`src/rtl/ssd_scan_controller.sv`:
```
// Multiplexed common-anode 7-segment scanner: per-slot guard blanking, leading-zero
// suppression and a double-buffered display value that swaps only at frame boundaries.
module ssd_scan_controller #(
    parameter int unsigned NUM_DIGITS   = 4,
    parameter int unsigned REFRESH_DIV  = 50000,
    parameter int unsigned GUARD_CYCLES = 500
) (
    input  logic                    clk,
    input  logic                    rst,
    input  logic [4*NUM_DIGITS-1:0] value_in,
    input  logic                    load,
    input  logic                    lz_suppress,
    output logic                    load_ack,
    output logic [6:0]              seg_out,
    output logic [NUM_DIGITS-1:0]   anode_n,
    output logic                    frame_start
);

    localparam int unsigned CntW = (REFRESH_DIV > 1) ? $clog2(REFRESH_DIV) : 1;
    localparam int unsigned IdxW = (NUM_DIGITS > 1) ? $clog2(NUM_DIGITS) : 1;
    localparam int unsigned ValW = 4 * NUM_DIGITS;

    localparam logic [CntW-1:0] CntLast  = CntW'(REFRESH_DIV - 1);
    localparam logic [CntW-1:0] GuardEnd = CntW'(GUARD_CYCLES);
    localparam logic [IdxW-1:0] IdxLast  = IdxW'(NUM_DIGITS - 1);

    logic [CntW-1:0]       cnt_q, cnt_d;
    logic [IdxW-1:0]       idx_q, idx_d;
    logic [ValW-1:0]       disp_q, disp_d;
    logic [ValW-1:0]       pend_q, pend_d;
    logic                  pflag_q, pflag_d;
    logic                  ack_q, ack_d;
    logic                  lz_q, lz_d;

    logic                  slot_end;
    logic                  frame_end;
    logic [NUM_DIGITS-1:0] supp;
    logic                  zero_run;
    logic [3:0]            slot_nib;

    // Active-low gfedcba segment patterns.
    function automatic logic [6:0] ssd_decode(input logic [3:0] nib);
        logic [6:0] seg;
        unique case (nib)
            4'h0: seg = 7'h40;
            4'h1: seg = 7'h79;
            4'h2: seg = 7'h24;
            4'h3: seg = 7'h30;
            4'h4: seg = 7'h19;
            4'h5: seg = 7'h12;
            4'h6: seg = 7'h02;
            4'h7: seg = 7'h78;
            4'h8: seg = 7'h00;
            4'h9: seg = 7'h10;
            4'hA: seg = 7'h08;
            4'hB: seg = 7'h03;
            4'hC: seg = 7'h46;
            4'hD: seg = 7'h21;
            4'hE: seg = 7'h06;
            4'hF: seg = 7'h0E;
            default: seg = 7'h7F;
        endcase
        return seg;
    endfunction

    always_comb begin
        slot_end  = (cnt_q == CntLast);
        frame_end = slot_end && (idx_q == IdxLast);

        cnt_d   = slot_end ? '0 : cnt_q + 1'b1;
        idx_d   = idx_q;
        disp_d  = disp_q;
        pend_d  = pend_q;
        pflag_d = pflag_q;
        ack_d   = 1'b0;
        lz_d    = lz_suppress;

        if (slot_end) begin
            idx_d = (idx_q == IdxLast) ? '0 : idx_q + 1'b1;
        end

        if (frame_end && pflag_q) begin
            disp_d  = pend_q;
            pflag_d = 1'b0;
            ack_d   = 1'b1;
        end

        // Applied after the transfer so a coincident load lands in pend for next frame.
        if (load) begin
            pend_d  = value_in;
            pflag_d = 1'b1;
        end
    end

    always_ff @(posedge clk) begin
        if (rst) begin
            cnt_q   <= '0;
            idx_q   <= '0;
            disp_q  <= '0;
            pend_q  <= '0;
            pflag_q <= 1'b0;
            ack_q   <= 1'b0;
            lz_q    <= 1'b0;
        end else begin
            cnt_q   <= cnt_d;
            idx_q   <= idx_d;
            disp_q  <= disp_d;
            pend_q  <= pend_d;
            pflag_q <= pflag_d;
            ack_q   <= ack_d;
            lz_q    <= lz_d;
        end
    end

    // supp[k]: digits NUM_DIGITS-1..k all zero; digit 0 is never blanked.
    always_comb begin
        zero_run = 1'b1;
        supp     = '0;
        for (int k = NUM_DIGITS - 1; k >= 1; k--) begin
            zero_run = zero_run & (disp_q[4*k +: 4] == 4'h0);
            supp[k]  = lz_q & zero_run;
        end
    end

    always_comb begin
        slot_nib = disp_q[4*int'(idx_q) +: 4];
        anode_n  = '1;
        seg_out  = 7'h7F;
        if (!rst && (cnt_q >= GuardEnd)) begin
            anode_n[idx_q] = 1'b0;
            if (!supp[idx_q]) begin
                seg_out = ssd_decode(slot_nib);
            end
        end
        frame_start = (idx_q == '0) && (cnt_q == '0);
        load_ack    = ack_q;
    end

endmodule

```
`config.mk`:
```
export PLATFORM = asap7
export DESIGN_NAME = ssd_scan_controller
export DESIGN_NICKNAME = d
export VERILOG_FILES = /design/src/rtl/ssd_scan_controller.sv
export SDC_FILE = /design/constraint.sdc
export NUM_CORES = 1
export LEC_CHECK = 0
export BUFFER_PORTS_ARGS = -buffer_cell BUFx2_ASAP7_75t_R
export CAP_MARGIN = 20
export CORE_MARGIN = 3
export CORE_UTILIZATION = 58
export CORNER = TC
export CTS_BUF_LIST = BUFx8_ASAP7_75t_R
export CTS_CLUSTER_DIAMETER = 8
export DETAILED_ROUTE_END_ITERATION = 16
export HOLD_SLACK_MARGIN = 3.0
export PLACE_DENSITY_LB_ADDON = 0.25
export SLEW_MARGIN = 20
export SYNTH_ARGS = -nofsm -noshare
export SYNTH_HDL_FRONTEND = slang
export SYNTH_SLANG_ARGS = --single-unit
```
`constraint.sdc`:
```
# times in ps, capacitances in fF
create_clock -name clk -period 310 [get_ports clk]
set_input_delay 31 -clock clk [delete_from_list [all_inputs] [get_ports clk]]
set_output_delay 31 -clock clk [all_outputs]
set_load 2 [all_outputs]
```
==> qor.yml, run 1 <==
outcome:
  status: "finished, violations left"
  violations: "setup timing"
synthesis:
  synth.distinct_cells: 33
  synth_ff_type: "DFFHQNx1"
  synthCells: 289
  syn_avg_cell_area_um2: 0.1382
  ys_ff_latch: 53
  syn_nets: 309
  syn_area_um2: 39.95
  async_flop_share_pct: 0
  seq_area_frac_synth_pct: 38.69
  yosysWarnings: 1
pwr:
  ir_worst_vdd_uv: 3420
  finalPower_w: 0.0003718
  pwr_density_cell_nw_per_um2: 7773
  leakage_nw: 50.04
timing:
  drv_slew: 0
  finalSetupViolCount: 20
  relSlewSlack_pct: 69.93
  period_needed_ps: 357.4
  rsz0062_at_grt: "yes"
  finClkSkew_ps: 3.396
  max_freq_mhz: 2798
  worst_slew_pin_slew_ps: 96.22
  min_period_over_period_pct: 115.3
  hold_violations: 0
  setup_ws_ps: -47.38
worst_setup_path:
  cp_cell_sequence: "BUFx6f, AND2x2, AO211x2, OA211x2, OA211x2, OR4x1, BUFx3"
  cp_slowest_cell: "DFFHQNx1"
  regToRegSetupSlack_ps: -4
  crit_type: "reg -> out"
  cp_data_required_time_ps: 279
  critPathLaunch: "idx_q[0]"
  path_common_cell: "OA211x2"
  r2r-start: "idx_q[0]"
  path_max_fanout: 5
  ff2ff_path_depth: 8
  reg2reg_to: "disp_q[12]"
  worstPathArrival_ps: 326
  end_kind: "output port"
  crit_path_end: "seg_out[0]"
  start_kind: "flip-flop"
  cpPeakStageDelay_ps: 67
clock_network:
  htree_num_levels: 2
  clk_pin_slew_ps: 20
  cts.sinks: 53
  tritoncts.num_buffers: 5
  root_buffer: "BUFx8"
  tritoncts: "done"
  clock_latency_ps: 50
  cts.path.max_buffers: 2
global_routing:
  grt_overflow: 0
  grt_pass1_wl_mm: 1.204
  grt_use_total_pct: 4.249
  grt_pass1_vias: 2591
  grt_max_degree: 34
worst_hold_path:
  worstHoldPathType: "in -> reg"
  worstHoldPathCells: 2
drt:
  vias: 2859
  post_drt_wl_per_cell_um: 1.885
  ant_nets: 0
  first_pass_iters: 4
  via_per_inst: 7.025
  drc: 0
  totalWireLength_um: 767
  drt_iter0_markers: 148
floorplan:
  die-area_um2: 204.5
  start_util_pct: 61.75
  io_pins: 33
  die_h_um: 14.30
  rows: 29
  coreArea_um2: 64.69
  die_x_um: 14.30
final_layout:
  nets: 368
  num_antenna_cells: 0
  area_growth_pct: 19.75
  drive_above_1_share_pct: 43.55
  fin_util_pct: 73.95
placement:
  dp_hpwl_um: 559.6
  place.gp.congestion: 0.5518
  port_buffers: 32
run:
  drv_cap: 0
[worst min path at each step]
stage	startpoint	end	slack (ps)
after detailed placement	rst	pflag_q	54
after global routing	value_in[2]	pend_q[2]	10
after CTS	value_in[2]	pend_q[2]	11
after floorplan	lz_suppress	lz_q	37
final	value_in[2]	pend_q[2]	11
after global placement	rst	pflag_q	54
[timing repair]
item / CTS / global route
gates cloned: 0 / 1
pin swaps: 3 / 6
setup buffers: 3 / 4
gates resized for setup: 9 / 16
hold endpoints to repair: 2 / 0
hold buffers: 2 / 0
endpoints found under the setup margin: 7 / 10
[kinds of logic after synthesis]
family	Yosys count	synth area share [%]
xor gates and xnor gates	5	2.007
adders and majority gates	1	0.3285
AOI/OAI and AO/OA	48	17.12
buffers and inverters	24	4.416
DFF	53	38.69
and+or+nand+nor	158	37.45
[cell usage after synthesis, types with 4 or more instances]
library cell  number  area [um2]
AND4x1             9      0.9185
INVx1              6      0.2624
NAND2x1           37       3.237
AO211x2           10       2.333
OR4x1              6      0.6124
BUFx3              5      0.4374
AND2x2            18       1.575
NAND2x2           10       1.458
OR3x1             44       3.849
AO21x1             7      0.6124
OR2x2              4      0.3499
OA211x2           20       2.333
BUFx2              9      0.6561
DFFHQNx1          53       15.45
AND3x1            20       1.750
[report_power, final]
group | internal (W) | total, W | switching (W) | leakage (nW)
Sequential | 0.000207 | 0.000211 | 0.00000381 | 11.8
Combinational | 0.0000148 | 0.0000275 | 0.0000127 | 36.7
Clock | 0.0000679 | 0.000133 | 0.0000651 | 1.53
Total | 0.000290 | 0.000372 | 0.0000816 | 50.0
[flip-flops by register name, indices dropped and copies added, names as in the netlist]
register,flops
load_ack,1
cnt_q,16
pend_q,16
idx_q,2
lz_q,1
pflag_q,1
disp_q,16
[critical path, delay by kind of cell, from the launching register on]
| family | cells | cell delay (ps) |
|---|---|---|
| compound gates | 3 | 102 |
| flops | 1 | 67 |
| simple gates | 2 | 58 |
| buf+inv | 2 | 49 |
[cells in the final DEF, fill, tap and decap left out, types with 3 or more instances in the layout]
| cell | synthesis | routed |
|---|---|---|
| AND2x4 | 1 | 5 |
| NAND2x2 | 10 | 10 |
| DFFHQNx1 | 53 | 53 |
| OR4x1 | 6 | 6 |
| AND4x1 | 9 | 9 |
| BUFx6f | 2 | 5 |
| XOR2x2 | 3 | 3 |
| OR2x2 | 4 | 4 |
| BUFx8 | 0 | 6 |
| AO21x1 | 7 | 6 |
| OR3x1 | 44 | 44 |
| AND2x2 | 18 | 14 |
| BUFx2 | 9 | 24 |
| AND3x1 | 20 | 20 |
| NAND2x1 | 37 | 37 |
| BUFx3 | 5 | 38 |
| AOI211x1 | 3 | 3 |
| OA211x2 | 20 | 20 |
| AO211x2 | 10 | 10 |
| INVx1 | 6 | 7 |
[metal layers]
layer | share of wire [%] | global-route usage (%) | wire, um
M5 | 2.3 | 0.9038 | 18
M4 | 13 | 2.651 | 97
M2 | 41 | 9.639 | 314
M3 | 44 | 7.527 | 338
M7 | 0 | 0 | 0
M6 | 0 | 0 | 0
[layout make-up]
class	count	area, um2
Sequential cell	53	15.45
Timing Repair Buffer	68	5.919
Clock inverter	2	0.1166
Tap cell	58	1.691
Clock buffer	6	1.050
Multi-Input combinational cell	212	23.21
Inverter	8	0.3937
Fill cell	327	16.85
[stage by stage]
stage / hold WS [ps] / TNS, ps / cell area (um2) / setup slack [ps] / std cells
2_1_floorplan: 37.05 / 0 / 39.95 / 15.08 / 289
3_3_place_gp: 53.70 / 0 / 44.92 / 10.51 / 389
3_5_place_dp: 54.24 / 0 / 44.92 / 7.644 / 389
4_1_cts: 11.35 / -249.1 / 46.76 / -42.37 / 402
5_1_grt: 9.573 / -515.3 / 47.84 / -56.54 / 407
6_report: 11.02 / -303.7 / 47.84 / -47.38 / 407
No activity file was read; power rests on OpenSTA's default activity.
==> inputs of run 2 (changes only) <==
CORE_UTILIZATION = 30   (was 58)
==> run 2 against run 1 <==
The run still ends with setup timing unresolved; clock skew decreased by 1.0 ps; combinational power decreased by 2%; via count decreased by 2.0%; utilization decreased by 35 points; worst setup slack improved by 0.82 ps; die area increased by 50%; cell count increased by 7.4%; global-route usage decreased by 1.1 points; final area increased by 2.4%; sequential power about the same; register-to-register slack improved by 15 ps.
==> qor.yml, run 2 (synthesized netlist as in run 1, its figures left out) <==
floorplan:
  rows: 41  # was 29
  die-area_um2: 307.6  # was 204.5 um2
  io_pins: 33  # unchanged
  start_util_pct: 31.38  # was 61.75%
  die_x_um: 17.54  # was 14.30 um
  die_h_um: 17.54  # was 14.30 um
  coreArea_um2: 127.3  # was 64.69 um2
global_routing:
  grt_pass1_vias: 2626  # was 2591
  grt_pass1_wl_mm: 1.257  # was 1.204 mm
  grt_overflow: 0  # unchanged
  grt_max_degree: 34  # unchanged
  grt_use_total_pct: 3.112  # was 4.249%
worst_setup_path:
  reg2reg_to: "disp_q[7]"  # was disp_q[12]
  cpPeakStageDelay_ps: 69  # was 67 ps
  path_max_fanout: 10  # was 5
  regToRegSetupSlack_ps: 10  # was -4 ps
  start_kind: "flip-flop"  # unchanged
  path_common_cell: "BUFx3"  # was OA211x2
  worst-path-stages: 7  # unchanged
  crit_type: "reg -> out"  # unchanged
  cp_data_required_time_ps: 279  # about the same
  r2r-start: "idx_q[0]"  # unchanged
  critPathBufInv: 3  # was 2
  cp_slowest_cell: "DFFHQNx1"  # unchanged
  end_kind: "output port"  # unchanged
  ff2ff_path_depth: 8  # unchanged
  cp_cell_sequence: "INVx3, BUFx3, AO211x2, OA211x2, AO33x2, AO221x1, BUFx3"  # was BUFx6f, AND2x2, AO211x2, OA211x2, OA211x2, OR4x1, BUFx3
  worstPathArrival_ps: 326  # about the same
  cpLargestDelayFamily: "compound AO/OA/AOI/OAI gates"  # unchanged
clock_network:
  tritoncts.num_buffers: 5  # unchanged
  clock_latency_ps: 50  # about the same
  htree_num_levels: 2  # unchanged
  tritoncts: "done"  # unchanged
  clk_pin_slew_ps: 19  # was 20 ps
  root_buffer: "BUFx8"  # unchanged
  cts.sinks: 53  # unchanged
  cts.path.max_buffers: 2  # unchanged
final_layout:
  multi_input_area_um2: 23.09  # was 23.21 um2
  regArea_um2: 15.45  # unchanged
  nets: 375  # was 368
  final_cell_mix: "DFFHQNx1 (53), OR3x1 (44), BUFx3 (42)"  # was DFFHQNx1 (53), OR3x1 (44), BUFx3 (38)
  reg_top3: "cnt_q x16, disp_q x16, pend_q x16"  # unchanged
  layoutNonFillerInstCount: 437  # was 407
  layout_commonest_cell: "DFFHQNx1"  # unchanged
  num_antenna_cells: 0  # unchanged
  fillers: 668  # was 327
  drive_above_1_share_pct: 44.51  # was 43.55%
  area_growth_pct: 22.63  # was 19.75%
timing:
  rsz0062_at_grt: "yes"  # unchanged
  setup_ws_ps: -46.57  # was -47.38 ps
  worst_slew_pin_slew_ps: 141.0  # was 96.22 ps
  hold_violations: 0  # unchanged
  drv_slew: 0  # unchanged
  tns_ps: -274.1  # was -303.7 ps
  max_freq_mhz: 2805  # was 2798 MHz
  period_needed_ps: 356.6  # was 357.4 ps
  relSlewSlack_pct: 55.95  # was 69.93%
  finClkSkew_ps: 2.390  # was 3.396 ps
  finalSetupViolCount: 10  # was 20
  min_period_over_period_pct: 115.0  # was 115.3%
drt:
  via_per_inst: 6.410  # was 7.025
  totalWireLength_um: 782  # was 767 um
  ant_nets: 0  # unchanged
  drt_iter0_markers: 106  # was 148
  drc: 0  # unchanged
  first_pass_iters: 3  # was 4
  vias: 2801  # was 2859
  post_drt_wl_per_cell_um: 1.789  # was 1.885 um
pwr:
  ir_worst_vdd_uv: 2642  # was 3420 uV
  leakage_nw: 51.79  # was 50.04 nW
  finalPower_w: 0.0003647  # was 0.0003718 W
  pwr_density_cell_nw_per_um2: 7445  # was 7773 nW/um2
run:
  drv_cap: 0  # unchanged
outcome:
  violations: "setup timing"  # unchanged
  status: "finished, violations left"  # unchanged
placement:
  place.gp.congestion: 0.5159  # was 0.5518
  port_buffers: 32  # unchanged
  dp_hpwl_um: 595.9  # was 559.6 um
  placed_cells: 416  # was 389
worst_hold_path:
  worstHoldPathType: "in -> reg"  # unchanged
  worstHoldPathCells: 2  # unchanged
  holdCritStartpoint: "value_in[5]"  # was value_in[2]
  holdPathEnd: "pend_q[5]"  # was pend_q[2]
run 2: metrics by stage:
stage | worst slack, ps | util (%) | hold slack [ps] | cell area (um2)
after CTS | -47.09 | 37.80 | 9.637 | 48.13
final | -46.57 | 38.47 | 11.22 | 48.99
after global placement | 8.499 | 36.04 | 53.72 | 45.88
after detailed placement | 6.326 | 36.04 | 54.15 | 45.88
after global routing | -56.45 | 38.47 | 7.934 | 48.99
after floorplan | 15.08 | - | 37.05 | 39.95
run 2: per-layer routing:
metal | GRT usage (%) | part of all wire [%] | routed length (um) | up-vias
M1 | - | - | - | 1171
M2 | 7.403 | 45 | 351 | 1538
M3 | 5.032 | 41 | 321 | 77
M4 | 1.562 | 10 | 78 | 15
M5 | 1.379 | 4.0 | 31 | 0
M6 | 0 | 0 | 0 | 0
M7 | 0 | 0 | 0 | -
run 2: worst max path at each step:
| stage | to | from | slack [ps] |
|---|---|---|---|
| after floorplan | cnt_q[15] | cnt_q[0] | 15 |
| after global placement | seg_out[1] | idx_q[0] | 8 |
| after detailed placement | seg_out[1] | idx_q[0] | 6 |
| after CTS | seg_out[0] | idx_q[0] | -47 |
| after global routing | seg_out[1] | idx_q[0] | -56 |
| final | seg_out[1] | idx_q[0] | -47 |
run 2: area by class of cell:
class                           instances  share of cell area, %
Clock buffer                            5                  1.786
Clock inverter                          2                 0.3869
Inverter                                8                 0.8036
Multi-Input combinational cell        212                  47.14
Sequential cell                        53                  31.55
Tap cell                               82                  4.881
Timing Repair Buffer                   75                  13.45
run 2: power by group:
group          internal, W  switching [W]  leakage (nW)
clock network    0.0000590      0.0000674          1.42
logic            0.0000145      0.0000123          38.6
registers         0.000208     0.00000390          11.8
total             0.000281      0.0000836          51.8
run 2: timing repair:
action | in CTS | in global routing
setup endpoints to repair | 10 | 22
endpoints found under the hold margin | 2 | 0
hold buffers | 2 | 0
gates resized for setup | 15 | 7
setup buffers | 6 | 5
pin swaps | 4 | 5
gates cloned | 1 | 0
run 2: worst reg2reg max path, stage delays in order (launching register included):
cell and delay (ps):
DFFHQNx1 68, BUFx3 33, BUFx3 25, NOR2x2 15
INVx1 13, OR5x2 56, BUFx6f 25, OR3x1 42
NAND2x2 12
==> inputs of run 3 (changes only) <==
clock period = 390 ps   (was 310 ps; I/O delays follow)
==> run 3 against run 2 <==
The flow now finishes without violations; sequential cell count unchanged; register-to-register slack better by 61 ps; utilization down 3.3 points; first-iteration DRC count down 27%; total power down 21%; clock power down 20%; sequential power down 20%; highest routed layer unchanged.
==> qor.yml, run 3 (synthesized netlist as in run 1, its figures left out) <==
timing:
  drv_slew: 0  # unchanged
  hold_violations: 0  # unchanged
  max_freq_mhz: 2663
  rsz0062_at_grt: "no"  # was yes
  relSlewSlack_pct: 55.89  # was 55.95%
  tns_ps: 0  # was -274.1 ps
  worst_slew_pin_slew_ps: 141.2  # was 141.0 ps
  min_period_over_period_pct: 96.28
  finClkSkew_ps: 2.623  # was 2.390 ps
  finalSetupViolCount: 0  # was 10
  hold_ws_ps: 5.783  # was 11.22 ps
  period_needed_ps: 375.5
final_layout:
  layout_commonest_cell: "DFFHQNx1"  # unchanged
  final_cell_mix: "DFFHQNx1 (53), OR3x1 (44), NAND2x1 (37)"  # was DFFHQNx1 (53), OR3x1 (44), BUFx3 (42)
  num_antenna_cells: 0  # unchanged
  nets: 336  # was 375
  drive_above_1_share_pct: 36.91  # was 44.51%
  area_growth_pct: 11.97  # was 22.63%
  fillers: 632  # was 668
  reg_top3: "cnt_q x16, disp_q x16, pend_q x16"  # unchanged
  multi_input_area_um2: 22.73  # was 23.09 um2
  regArea_um2: 15.45  # unchanged
  fin_area_um2: 44.73  # was 48.99 um2
drt:
  m4_length_um: 76  # was 78 um
  totalWireLength_um: 748  # was 782 um
  m2_length_um: 356  # was 351 um
  post_drt_wl_per_cell_um: 1.875  # was 1.789 um
  ant_nets: 0  # unchanged
  via_per_inst: 6.484  # was 6.410
  first_pass_iters: 2  # was 3
  routed.top_layer: "M5"  # unchanged
  dr_wl_m3_um: 285  # was 321 um
  drc: 0  # unchanged
  vias: 2587  # was 2801
  drt_iter0_markers: 77  # was 106
clock_network:
  tritoncts.num_buffers: 5  # unchanged
  tritoncts: "done"  # unchanged
  htree_num_levels: 2  # unchanged
  cts.path.max_buffers: 2  # unchanged
  post_cts_resized: 0  # was 15
  clock_latency_ps: 50  # about the same
  hold_buffers: 0  # was 2
  clk_pin_slew_ps: 20  # was 19 ps
  cts.sinks: 53  # unchanged
  root_buffer: "BUFx8"  # unchanged
  post-cts-setup-buffer-count: 0  # was 6
global_routing:
  grt_pass1_wl_mm: 1.197  # was 1.257 mm
  grt_use_total_pct: 2.965  # was 3.112%
  grt_overflow: 0  # unchanged
  grt_max_degree: 34  # unchanged
  grt_pass1_vias: 2366  # was 2626
worst_setup_path:
  end_kind: "output port"  # unchanged
  cp_data_required_time_ps: 351  # was 279 ps
  start_kind: "flip-flop"  # unchanged
  worstPathArrival_ps: 337  # was 326 ps
  crit_type: "reg -> out"  # unchanged
  path_max_fanout: 6  # was 10
pwr:
  p_int_w: 0.0002225  # was 0.0002811 W
  power.share.sequential_pct: 58.3  # was 58.0%
  leakage_nw: 41.16  # was 51.79 nW
  p_sw_share_pct: 23.09  # was 22.92%
  pwr_density_cell_nw_per_um2: 6468  # was 7445 nW/um2
  finalPower_w: 0.0002893  # was 0.0003647 W
  power.net_switching_w: 0.00006681  # was 0.00008361 W
  ir_worst_vdd_uv: 1934  # was 2642 uV
  power.share.clock_pct: 35.0  # was 34.6%
  comb_power_share_pct: 6.7  # was 7.4%
placement:
  port_buffers: 32  # unchanged
  dpl-instance-area_um2: 43.64  # was 45.88 um2
  dp_hpwl_um: 569.9  # was 595.9 um
  place.gp.congestion: 0.5144  # was 0.5159
floorplan:
  coreArea_um2: 127.3  # unchanged
  die-area_um2: 307.6  # unchanged
  die_h_um: 17.54  # unchanged
  start_util_pct: 31.38  # unchanged
  rows: 41  # unchanged
  die_x_um: 17.54  # unchanged
  io_pins: 33  # unchanged
outcome:
  status: "finished clean"  # was finished, violations left
worst_hold_path:
  worstHoldPathType: "in -> reg"  # unchanged
run:
  drv_cap: 0  # unchanged
## run 3: cell count changes in the layout (fill, tap and decap cells not counted), sizes merged
cell and delta:
BUF -39, INV +1
## run 3: layout make-up
class | instances | area share, %
clock inverters | 3 | 0.4889
multi-input cells | 212 | 50.81
flip-flops and latches | 53 | 34.55
inverters | 8 | 0.8475
well taps | 82 | 5.346
repair buffers | 36 | 5.997
clock buffers | 5 | 1.956
## run 3: path summary, 6_finish.rpt
check,startpoint,end,slack (ps),cells after the start
max,cnt_q[6],seg_out[0],14,6
min,lz_suppress,lz_q,6,2
max reg2reg,cnt_q[0],cnt_q[15],72,5
min reg2reg,pend_q[0],disp_q[0],62,2
## run 3: power groups by stage
stage               Combinational, W  Clock, W  Sequential [W]
global route               0.0000206  0.000109        0.000169
global placement           0.0000195         0        0.000175
finish                     0.0000193  0.000101        0.000169
floorplan                  0.0000153         0        0.000174
detailed placement         0.0000195         0        0.000175
CTS                        0.0000195  0.000104        0.000169
## run 3: worst max-delay path, cell delays in order (launching register included)
cell and delay (ps):
DFFHQNx1 70, OR4x1 50, OA211x2 36, OR2x2 30
AO21x1 38, OR4x1 39, BUFx2 23
## run 3: per-layer routing
layer / vias to the layer above / GRT usage, %
M7: - / 0
M3: 97 / 4.417
M6: 0 / 0
M2: 1378 / 7.634
M4: 18 / 1.370
M5: 0 / 1.261
M1: 1094 / -
## run 3: per-stage QoR
step                      util [%]  worst slack [ps]  cells
after floorplan                  -             88.41    289
after global placement       34.27             71.08    391
after detailed placement     34.27             69.99    391
after CTS                    35.13             12.07    399
after global routing         35.13             2.250    399
final                        35.13             14.50    399
